$ cat src/rtl/forwarding_hazard_unit_pkg.sv
// Shared types and helpers for the EX-stage forwarding and load-use hazard unit.
// Holds the per-stage shadow record format and the operand-select encoding.
package forwarding_hazard_unit_pkg;

  localparam int unsigned REG_ADDR_W = 5;

  localparam logic [1:0] FWD_REG = 2'b00;
  localparam logic [1:0] FWD_WB  = 2'b01;
  localparam logic [1:0] FWD_MEM = 2'b10;

  typedef struct packed {
    logic                  valid;
    logic [REG_ADDR_W-1:0] rs1;
    logic [REG_ADDR_W-1:0] rs2;
    logic                  rs1_used;
    logic                  rs2_used;
    logic [REG_ADDR_W-1:0] rd;
    logic                  reg_write;
    logic                  mem_read;
  } stage_rec_t;

  // A stage produces a value for src only if it really writes a non-x0 register.
  function automatic logic produces(input stage_rec_t p, input logic [REG_ADDR_W-1:0] src);
    return p.valid & p.reg_write & (p.rd != '0) & (p.rd == src);
  endfunction

  function automatic logic [1:0] fwd_sel(input logic ex_valid,
                                         input logic src_used,
                                         input logic [REG_ADDR_W-1:0] src,
                                         input stage_rec_t mem,
                                         input stage_rec_t wb);
    logic [1:0] sel;
    sel = FWD_REG;
    if (ex_valid & src_used) begin
      if (produces(mem, src))     sel = FWD_MEM;
      else if (produces(wb, src)) sel = FWD_WB;
    end
    return sel;
  endfunction

endpackage

$ cat src/rtl/forwarding_hazard_unit_stage_reg.sv
// Resettable pipeline shadow-record register; bubble loads an invalid record.
module hazard_stage_reg
  import forwarding_hazard_unit_pkg::*;
(
  input  logic       clk,
  input  logic       reset,
  input  logic       bubble,
  input  stage_rec_t d,
  output stage_rec_t q
);

  stage_rec_t rec_d;
  stage_rec_t rec_q;

  always_comb begin
    rec_d = d;
    if (bubble) rec_d = '0;
  end

  always_ff @(posedge clk) begin
    if (reset) rec_q <= '0;
    else       rec_q <= rec_d;
  end

  assign q = rec_q;

endmodule

$ cat src/rtl/forwarding_hazard_unit.sv
// EX-stage operand forwarding selects plus load-use stall/bubble generation,
// driven from private shadow copies of the ID/EX, EX/MEM and MEM/WB fields.
module forwarding_hazard_unit #(
  parameter int unsigned REG_ADDR_W = 5
) (
  input  logic                  clk,
  input  logic                  reset,
  input  logic                  id_valid,
  input  logic [REG_ADDR_W-1:0] id_rs1,
  input  logic [REG_ADDR_W-1:0] id_rs2,
  input  logic                  id_rs1_used,
  input  logic                  id_rs2_used,
  input  logic [REG_ADDR_W-1:0] id_rd,
  input  logic                  id_reg_write,
  input  logic                  id_mem_read,
  input  logic                  flush,
  output logic [1:0]            forward_a,
  output logic [1:0]            forward_b,
  output logic                  stall,
  output logic                  bubble
);
  import forwarding_hazard_unit_pkg::*;

  stage_rec_t id_rec;
  stage_rec_t ex_q;
  stage_rec_t mem_q;
  stage_rec_t wb_q;
  logic       lu;

  always_comb begin
    id_rec           = '0;
    id_rec.valid     = id_valid;
    id_rec.rs1       = id_rs1;
    id_rec.rs2       = id_rs2;
    id_rec.rs1_used  = id_rs1_used;
    id_rec.rs2_used  = id_rs2_used;
    id_rec.rd        = id_rd;
    id_rec.reg_write = id_reg_write;
    id_rec.mem_read  = id_mem_read;
  end

  hazard_stage_reg u_ex (
    .clk    (clk),
    .reset  (reset),
    .bubble (bubble),
    .d      (id_rec),
    .q      (ex_q)
  );

  hazard_stage_reg u_mem (
    .clk    (clk),
    .reset  (reset),
    .bubble (1'b0),
    .d      (ex_q),
    .q      (mem_q)
  );

  hazard_stage_reg u_wb (
    .clk    (clk),
    .reset  (reset),
    .bubble (1'b0),
    .d      (mem_q),
    .q      (wb_q)
  );

  always_comb begin
    lu = id_valid & ex_q.valid & ex_q.mem_read & (ex_q.rd != '0) &
         ((id_rs1_used & (ex_q.rd == id_rs1)) | (id_rs2_used & (ex_q.rd == id_rs2)));
    // A flushed instruction is discarded, so it must never hold the front end.
    stall     = lu & ~flush;
    bubble    = lu | flush;
    forward_a = fwd_sel(ex_q.valid, ex_q.rs1_used, ex_q.rs1, mem_q, wb_q);
    forward_b = fwd_sel(ex_q.valid, ex_q.rs2_used, ex_q.rs2, mem_q, wb_q);
  end

endmodule

$ cat config.mk
export PLATFORM = ihp-sg13g2
export DESIGN_NAME = forwarding_hazard_unit
export DESIGN_NICKNAME = d
export VERILOG_FILES = /design/src/rtl/forwarding_hazard_unit_pkg.sv /design/src/rtl/forwarding_hazard_unit_stage_reg.sv /design/src/rtl/forwarding_hazard_unit.sv
export SDC_FILE = /design/constraint.sdc
export NUM_CORES = 1
export LEC_CHECK = 0
export BUFFER_PORTS_ARGS = -buffer_cell sg13g2_buf_2
export CORE_UTILIZATION = 39
export CTS_BUF_LIST = sg13g2_buf_2 sg13g2_buf_4 sg13g2_buf_8
export CTS_CLUSTER_DIAMETER = 150
export DETAILED_ROUTE_END_ITERATION = 16
export PLACE_DENSITY_LB_ADDON = 0.12
export REMOVE_ABC_BUFFERS = 1
export SYNTH_ARGS = -nofsm -noshare
export SYNTH_HDL_FRONTEND = slang
export SYNTH_SLANG_ARGS = --single-unit
export TNS_END_PERCENT = 10
$ cat constraint.sdc
create_clock -name clk -period 1.27 [get_ports clk]
set_input_delay 0.254 -clock clk [delete_from_list [all_inputs] [get_ports clk]]
set_output_delay 0.254 -clock clk [all_outputs]
set_load 0.005 [all_outputs]
==> results of run 1 <==
==> metrics by stage <==
step	cell area, um2	power (uW)
finish	3640	2164
global route	3640	2250
floorplan	3050	1588
detailed placement	3351	1642
CTS	3609	2182
global placement	3351	1639
==> report_power, final <==
part	internal (uW)	switching, uW	total, uW
clock network	273	250	523
registers	1490	18.8	1510
logic	65.5	68.6	134
total	1830	337	2160
==> placed cells by master, fill, tap and decap left out, drive strengths merged <==
cell	synthesis	final
nand2b	4	4
nor2b	14	14
or2	1	1
xor2	22	22
nor3	2	2
and3	2	2
inv	20	26
o21ai	1	1
nand3	4	4
nor4	9	9
buf	3	49
a22oi	1	1
dfrbpq	34	34
nand4	3	3
tiehi	1	34
nor2	24	24
xnor2	8	8
==> registers in the layout, indices dropped and copies added, names as in the netlist <==
register  cells
u_ex.q       20
u_mem.q       7
u_wb.q        7
==> timing repair <==
item,4_1_cts,5_1_grt
cloned,0,0
endpoints found under the setup margin,6,24
setup buffers,3,3
resized for setup,14,2
hold buffers,0,0
pin swaps,10,4
==> cells by family after synthesis <==
family	share of synthesized area, %
and+or+nand+nor	20.14
buffers and inverters	5.099
other	0.2549
DFF	58.51
AOI/OAI and AO/OA	0.6998
xor gates and xnor gates	15.30
==> metal layers <==
layer / part of all wire [%] / GRT usage, %
Metal4: 1.3 / 0
Metal2: 57 / 13.20
Metal3: 42 / 7.996
Metal5: 0 / 0
==> layout make-up <==
type                    instances  area (um2)  area share (%)
flip-flops and latches         34        1682           46.21
multi-input cells              95        1094           30.06
repair buffers                 40       344.7           9.472
tie cells                      34       246.8           6.780
inverters                      20       108.9           2.991
clock inverters                 6       32.66          0.8973
clock buffers                   9       130.6           3.589
==> path summary, 6_finish.rpt <==
| check | from | cells past startpoint | end |
|---|---|---|---|
| setup reg to reg | u_ex.q[5] | 7 | u_ex.q[18] |
| setup / recovery | u_wb.q[3] | 5 | forward_a[0] |
| hold / removal | id_rd[0] | 3 | u_ex.q[2] |
| hold reg to reg | u_ex.q[1] | 1 | u_mem.q[1] |
==> worst register-to-register path, delay by kind of cell, from the launching register on <==
| kind | cells | stage delay, ns |
|---|---|---|
| AOI/OAI and AO/OA | 2 | 0.30 |
| xor gates and xnor gates | 1 | 0.11 |
| buffers and inverters | 2 | 0.26 |
| DFF | 1 | 0.20 |
| and+or+nand+nor | 2 | 0.20 |
==> impl_metrics.py, run 1 <==
metrics = {
    "global_routing": {
        "grt_pass1_wl_um": 7725,
        "antenna_found_initial": 0,
        "grt_usage_pct": 5.145,
        "grt_max_degree": 9,
        "grt_pass1_vias": 1236,
        "gr-total-overflow": 0,
    },
    "finish": {
        "area_growth_pct": 27.85,
        "layout-drive-gt1-share_pct": 24.37,
        "diodes": 0,
        "nets": 257,
        "fill_cells": 435,
        "instances_no_fill": 238,
        "post-route-util_pct": 51.52,
    },
    "logic_synthesis": {
        "ys_seq_area_share_pct": 58.51,
        "synth_cell_types": 20,
        "yosysTopAreaCell": "dfrbpq_1",
        "ys_ff_latch": 34,
        "synth.most_common_cell": "dfrbpq_1",
        "synth_ff_type": "dfrbpq_1",
        "synth_cells": 153,
        "synth_area_leaders": "dfrbpq_1 (59%), xor2_1 (11%), nor2_1 (5.9%)",
        "synth.avg_cell_area_um2": 18.61,
        "synth_warnings": 1,
        "synth_top_area_share_pct": 58.51,
        "netlist_area_um2": 2847,
        "synth_common_cells": "dfrbpq_1 (34), nor2_1 (23), xor2_1 (22)",
    },
    "floorplan": {
        "fp.dieArea_um2": 14500,
        "die_y_um": 120.4,
        "rows": 22,
        "core_area_um2": 7065,
        "initial_utilization_pct": 40.29,
        "boundaryPins": 29,
        "die_x_um": 120.4,
        "n_tap_cell": 0,
    },
    "sta": {
        "finalSetupViolCount": 6,
        "rsz0062_at_grt": "yes",
        "hold_slack_ns": 0.1746,
        "drv_fanout": 0,
        "maxSlewViolCount": 0,
        "postLayoutSetupSlackWorst_ns": -0.09623,
        "worst_pin_slew_ns": 0.2009,
        "max_clock_freq_mhz": 731.9,
        "fin_skew_ns": 0.003602,
        "slew_headroom_pct": 91.99,
        "tns_ns": -0.4232,
        "finalCritPeriodShare_pct": 107.6,
        "period_needed_ns": 1.366,
        "final_hold_viol_count": 0,
    },
    "drt": {
        "wirelength_metal2_um": 2720,
        "ant_nets": 0,
        "drcViolationCount": 0,
        "drt-total-wl_um": 4791,
        "drt_first_iter_violations": 31,
        "metal4_length_um": 61,
        "wl_metal3_um": 2009,
        "via_count": 1141,
        "avgRoutedWirePerCell_um": 20.13,
        "viasPerCell": 4.794,
        "firstDrtPassIters": 4,
    },
    "placed_design": {
        "gp_congestion": 0.5314,
        "dp.cells": 217,
        "port_buffers": 28,
        "hpwl_um": 3747,
        "pre_cts_slack_ns": -0.0006318,
    },
    "worst_setup_path": {
        "end_kind": "output port",
        "crit_path_max_incr_delay_ns": 0.21,
        "path_cells": "xor2_1, nor4_2, nand4_1, nor3_2, buf_2",
        "cp_slowest_cell": "dfrbpq_2",
        "start_kind": "register",
        "cpLargestDelayFamily": "simple AND/OR/NAND/NOR gates",
        "r2r_setup_slack_ns": 0.07,
        "crit_required_ns": 1.02,
        "worst-endpoint-arrival_ns": 1.11,
        "critical_path_class": "reg -> out",
        "path_max_fanout": 3,
        "timing.critical_path.buf_inv": 1,
    },
    "pwr": {
        "p_per_area_nw_per_um2": 594.6,
        "leakagePower_uw": 0.2252,
        "peakVddDrop_v": 0.006428,
    },
    "clock_tree": {
        "ctsHtreeMaxLevel": 3,
        "clock-sinks": 34,
        "clk_pin_slew_ns": 0.04,
        "clk-insertion-delay-late_ns": 0.22,
        "cts_buffers": 9,
        "cts_tree": "built",
        "cts-root-buf": "buf_4",
        "clockBufferDepth": 2,
    },
    "run_status": {
        "outcome": "finished, violations left",
        "violations": "negative setup slack",
    },
    "flow_run": {
        "drv_cap": 0,
    },
    "worst_hold_path": {
        "hold_path.class": "in -> reg",
    },
}
(Power assumes the default switching activity.)
==> run 2, diff against run 1 <==
- ABC_AREA: unset -> 1
- GPL_TIMING_DRIVEN: unset -> 0
==> run 2 against run 1 <==
Net effect: first-iteration DRC count rose by 55%; register-to-register slack improved by 0.03 ns; sequential share of layout area fell by 0.30 points; global-route usage fell by 0.23 points; the flow still finishes with violations (negative setup slack); clock power barely moved; critical path depth rose by 1; maximum frequency rose by 7.4%.
==> impl_metrics.py, run 2 <==
metrics = {
    "run_status": {
        "outcome": "finished, violations left",
        "violations": "negative setup slack",
    },
    "sta": {
        "fin_skew_ns": 0.004504,
        "period_needed_ns": 1.272,
        "finalCritPeriodShare_pct": 100.2,
        "slew_headroom_pct": 94.13,
        "postLayoutSetupSlackWorst_ns": -0.002438,
        "final_hold_viol_count": 0,
        "max_clock_freq_mhz": 785.9,
        "rsz0062_at_grt": "yes",
        "tns_ns": -0.002438,
        "maxSlewViolCount": 0,
        "drv_fanout": 0,
        "finalSetupViolCount": 1,
        "worst_pin_slew_ns": 0.1472,
    },
    "worst_setup_path": {
        "path_cells": "xor2_1, nor3_2, nand3b_1, nor2b_1, nor2b_2, buf_2",
        "crit_path_max_incr_delay_ns": 0.20,
        "cpLargestDelayFamily": "simple AND/OR/NAND/NOR gates",
        "start_kind": "register",
        "end_kind": "output port",
        "crit_required_ns": 1.02,
        "path_max_fanout": 4,
        "timing.critical_path.buf_inv": 1,
        "critical_path_class": "reg -> out",
        "worst-endpoint-arrival_ns": 1.02,
        "cp_slowest_cell": "dfrbpq_2",
    },
    "finish": {
        "layout-drive-gt1-share_pct": 24.18,
        "area_growth_pct": 26.38,
        "diodes": 0,
        "nets": 263,
        "final_area_um2": 3660,
        "mostFrequentLayoutCell": "nor2b_1",
        "final_cell_mix": "nor2b_1 (35), tiehi (34), buf_2 (29), dfrbpq_1 (26), xor2_1 (17)",
        "post-route-util_pct": 51.51,
        "fill_cells": 433,
        "largest_reg_flops": 20,
    },
    "global_routing": {
        "grt_pass1_wl_um": 7452,
        "grt_usage_pct": 4.916,
        "antenna_found_initial": 0,
        "gr-total-overflow": 0,
        "grt_pass1_vias": 1229,
        "grt_max_degree": 9,
    },
    "logic_synthesis": {
        "synth_cells": 162,
        "ys_ff_latch": 34,
        "yosysTopAreaCell": "dfrbpq_1",
        "synth_ff_type": "dfrbpq_1",
        "synth_top_area_share_pct": 57.52,
        "synth_common_cells": "nor2b_1 (36), dfrbpq_1 (34), xor2_1 (17)",
        "synth_warnings": 1,
        "ys_seq_area_share_pct": 57.52,
        "synth_cell_types": 20,
        "synth.most_common_cell": "nor2b_1",
        "synth_area_leaders": "dfrbpq_1 (58%), nor2b_1 (11%), xor2_1 (8.5%)",
        "netlist_area_um2": 2896,
        "synth.avg_cell_area_um2": 17.88,
    },
    "floorplan": {
        "rows": 22,
        "die_y_um": 121.2,
        "fp.dieArea_um2": 14680,
        "core_area_um2": 7105,
        "boundaryPins": 29,
        "n_tap_cell": 0,
        "die_x_um": 121.2,
        "initial_utilization_pct": 40.76,
    },
    "pwr": {
        "finalPower_uw": 2168,
        "leakagePower_uw": 0.2261,
        "peakVddDrop_v": 0.01504,
        "p_per_area_nw_per_um2": 592.3,
    },
    "placed_design": {
        "port_buffers": 28,
        "gp_congestion": 0.5372,
        "place_area_um2": 3389,
        "hpwl_um": 3732,
    },
    "clock_tree": {
        "cts_tree": "built",
        "cts-root-buf": "buf_4",
        "cts_buffers": 9,
        "clock-sinks": 34,
        "clk_pin_slew_ns": 0.04,
        "ctsHtreeMaxLevel": 3,
        "clk-insertion-delay-late_ns": 0.22,
        "cts_hold_buf": 0,
        "clockBufferDepth": 2,
    },
    "drt": {
        "avgRoutedWirePerCell_um": 19.08,
        "viasPerCell": 4.594,
        "ant_nets": 0,
        "drt-total-wl_um": 4656,
        "firstDrtPassIters": 4,
        "drcViolationCount": 0,
        "via_count": 1121,
        "drt_first_iter_violations": 48,
    },
    "flow_run": {
        "drv_cap": 0,
    },
    "worst_hold_path": {
        "hold_path.class": "in -> reg",
    },
}
## run 2: worst paths after layout
path | end | slack [ns] | cells after the start | start
worst max-delay path | forward_b[1] | -0.002 | 6 | u_mem.q[5]
worst min-delay path | u_ex.q[4] | 0.18 | 2 | id_rd[2]
worst max register to register | u_ex.q[15] | 0.10 | 9 | u_ex.q[6]
worst min register to register | u_mem.q[1] | 0.26 | 1 | u_ex.q[1]
## run 2: what timing repair did
| item | in CTS | in global routing |
|---|---|---|
| setup buffers | 1 | 3 |
| endpoints found under the setup margin | 6 | 22 |
| pin swaps | 2 | 4 |
| gates resized for setup | 6 | 14 |
## run 2: cell type report
cell class / count / area (um2) / area share (%)
Timing Repair Buffer: 37 / 321.1 / 8.775
Sequential cell: 34 / 1680 / 45.91
Tie cell: 34 / 246.8 / 6.743
Clock inverter: 6 / 32.66 / 0.8924
Multi-Input combinational cell: 113 / 1187 / 32.42
Clock buffer: 9 / 130.6 / 3.570
Inverter: 11 / 61.69 / 1.686
## run 2: power by group
part | internal [uW] | total (uW) | switching, uW
logic | 72.4 | 136 | 63.4
clock network | 273 | 526 | 253
registers | 1490 | 1510 | 17.9
## run 2: logic make-up (layout without fill, tap and decap cells)
logic type                count (synthesis)  after routing  synth area share (%)
DFF                                      34             34                 57.52
xor gates and xnor gates                 25             25                 12.53
and+or+nand+nor                          84             84                 25.06
buffers and inverters                    14             63                 3.383
AOI/OAI and AO/OA                         4              4                 1.253
other                                     1             34                0.2506
## run 2: metrics by stage
stage,cells,hold slack [ns],setup slack (ns)
final,244,0.1768,-0.002438
after global routing,244,0.1503,-0.1045
after CTS,241,0.1641,-0.03527
after detailed placement,225,0.2499,-0.04087
after global placement,220,0.2513,-0.2600
after floorplan,192,0.2432,0.1105
## run 2: per-layer routing
layer	track usage (%)	vias to the layer above	routed length (um)
Metal3	7.712	8	1979
Metal5	0	-	0
Metal4	0	0	19
Metal2	12.50	455	2657
Metal1	-	658	-
==> run 3, diff against run 2 <==
- clock period: 1.27 -> 1.2 ns (I/O delays scaled with it)
==> run 3 against run 2 <==
Net effect: non-clock buffer count is 1 lower; register-to-register slack better by 0.05 ns; core utilization is 0.41 points higher; sequential power is 5% higher; hold slack worse by 0.014 ns; routed wire length is 0.77% higher; final area is 0.79% higher; die area stayed put; highest routed layer unchanged; critical path type unchanged; total power is 6.1% higher; clock skew hardly changed; the flow still finishes with violations (negative setup slack); via count is 0.80% lower.
==> impl_metrics.py, run 3 (synthesis results as in run 2) <==
metrics = {
    "worst_hold_path": {
        "hold_path.class": "in -> reg",
    },
    "worst_setup_path": {
        "path_cells": "xor2_1, nor3_2, nand3b_1, nor2b_2, nor2b_2, buf_2",
        "start_kind": "register",
        "critical_path_class": "reg -> out",
        "worst-endpoint-arrival_ns": 1.01,
        "crit_path_max_incr_delay_ns": 0.20,
        "crit_required_ns": 0.96,
        "end_kind": "output port",
        "crit_path_frequent_cell": "nor2b_2",
        "path_max_fanout": 4,
        "cp_slowest_cell": "dfrbpq_2",
    },
    "finish": {
        "instances_no_fill": 243,
        "post-route-util_pct": 51.92,
        "area_growth_pct": 27.38,
        "nets": 262,
        "fill_cells": 436,
        "largest_reg_flops": 20,
        "diodes": 0,
        "layout-drive-gt1-share_pct": 27.98,
        "final_cell_mix": "tiehi (34), nor2b_1 (33), buf_2 (30), dfrbpq_1 (23), xor2_1 (17)",
        "mostFrequentLayoutCell": "tiehi",
    },
    "floorplan": {
        "core_area_um2": 7105,
        "n_tap_cell": 0,
        "boundaryPins": 29,
        "fp.dieArea_um2": 14680,
        "rows": 22,
        "die_y_um": 121.2,
        "initial_utilization_pct": 40.76,
        "die_x_um": 121.2,
    },
    "sta": {
        "fin_skew_ns": 0.004543,
        "rsz0062_at_grt": "yes",
        "max_clock_freq_mhz": 797.6,
        "postLayoutSetupSlackWorst_ns": -0.05375,
        "slew_headroom_pct": 93.83,
        "hold_slack_ns": 0.1631,
        "maxSlewViolCount": 0,
        "finalSetupViolCount": 5,
        "finalCritPeriodShare_pct": 104.5,
        "worst_pin_slew_ns": 0.1546,
        "drv_fanout": 0,
        "period_needed_ns": 1.254,
        "final_hold_viol_count": 0,
    },
    "pwr": {
        "swShare_pct": 15.49,
        "p_seq_share_pct": 69.3,
        "p_comb_share_pct": 6.4,
        "leakagePower_uw": 0.2236,
        "p_int_uw": 1943,
        "switchingPower_uw": 356.3,
        "power.share.clock_pct": 24.3,
        "finalPower_uw": 2300,
        "peakVddDrop_v": 0.01118,
        "p_per_area_nw_per_um2": 623.5,
    },
    "global_routing": {
        "antenna_found_initial": 0,
        "grt_max_degree": 9,
        "grt_pass1_wl_um": 7473,
        "gr-total-overflow": 0,
        "grt_usage_pct": 4.930,
        "grt_pass1_vias": 1233,
    },
    "clock_tree": {
        "clockBufferDepth": 2,
        "cts_buffers": 9,
        "ctsHtreeMaxLevel": 3,
        "clock-sinks": 34,
        "cts_tree": "built",
        "cts-root-buf": "buf_4",
        "cts_hold_buf": 0,
        "clk_pin_slew_ns": 0.04,
        "clk-insertion-delay-late_ns": 0.22,
    },
    "drt": {
        "ant_nets": 0,
        "drcViolationCount": 0,
        "firstDrtPassIters": 4,
        "viasPerCell": 4.576,
        "via_count": 1112,
        "avgRoutedWirePerCell_um": 19.31,
        "drt_first_iter_violations": 30,
        "drt-total-wl_um": 4692,
    },
    "flow_run": {
        "drv_cap": 0,
    },
    "placed_design": {
        "dp.cells": 225,
        "gp_congestion": 0.5372,
        "port_buffers": 28,
        "hpwl_um": 3732,
    },
    "run_status": {
        "violations": "negative setup slack",
        "outcome": "finished, violations left",
    },
}
## run 3: power groups by stage
stage | logic (uW) | clock network (uW) | registers, uW
2_1_floorplan | 85.4 | 0 | 1600
5_1_grt | 163 | 635 | 1600
6_report | 146 | 559 | 1590
3_5_place_dp | 135 | 0 | 1610
3_3_place_gp | 129 | 0 | 1610
4_1_cts | 137 | 581 | 1590
## run 3: final timing paths
path | startpoint | to | slack [ns] | cells after the start
worst max-delay path | u_mem.q[5] | forward_b[1] | -0.05 | 6
worst min-delay path | id_rd[2] | u_ex.q[4] | 0.16 | 2
worst max register to register | u_ex.q[6] | u_ex.q[15] | 0.15 | 9
worst min register to register | u_ex.q[1] | u_mem.q[1] | 0.26 | 1
## run 3: timing repair
action | in CTS | in global routing
endpoints found under the hold margin | 0 | 0
gates resized for setup | 8 | 22
endpoints found under the setup margin | 22 | 22
pin swaps | 5 | 4
setup buffers | 2 | 1
## run 3: final cells by class
class                   count  area (um2)  share of cell area [%]
clock buffers               9       130.6                   3.542
clock inverters             6       32.66                  0.8854
flip-flops and latches     34        1686                   45.70
repair buffers             36       323.0                   8.756
tie cells                  34       246.8                   6.690
multi-input cells         113        1208                   32.76
inverters                  11       61.69                   1.672
## run 3: per-layer routing
layer	wire length (um)	global-route usage (%)	part of all wire, %
Metal3	1976	7.712	42
Metal5	0	0	0
Metal2	2696	12.57	57
Metal4	19	0	0.40
## run 3: critical path: cells and delay by family, from the launching register on
| family | cells | cell delay (ns) |
|---|---|---|
| xor gates and xnor gates | 1 | 0.11 |
| buffers and inverters | 1 | 0.08 |
| DFF | 1 | 0.20 |
| and+or+nand+nor | 4 | 0.40 |
## run 3: per-stage QoR
step                TNS [ns]  cell area, um2  worst slack [ns]
floorplan                  0            3099           0.05452
global placement      -5.681            3353           -0.3160
detailed placement    -1.183            3389          -0.09687
CTS                  -0.3182            3583          -0.09127
global route         -0.7369            3689           -0.1575
finish               -0.1521            3689          -0.05375
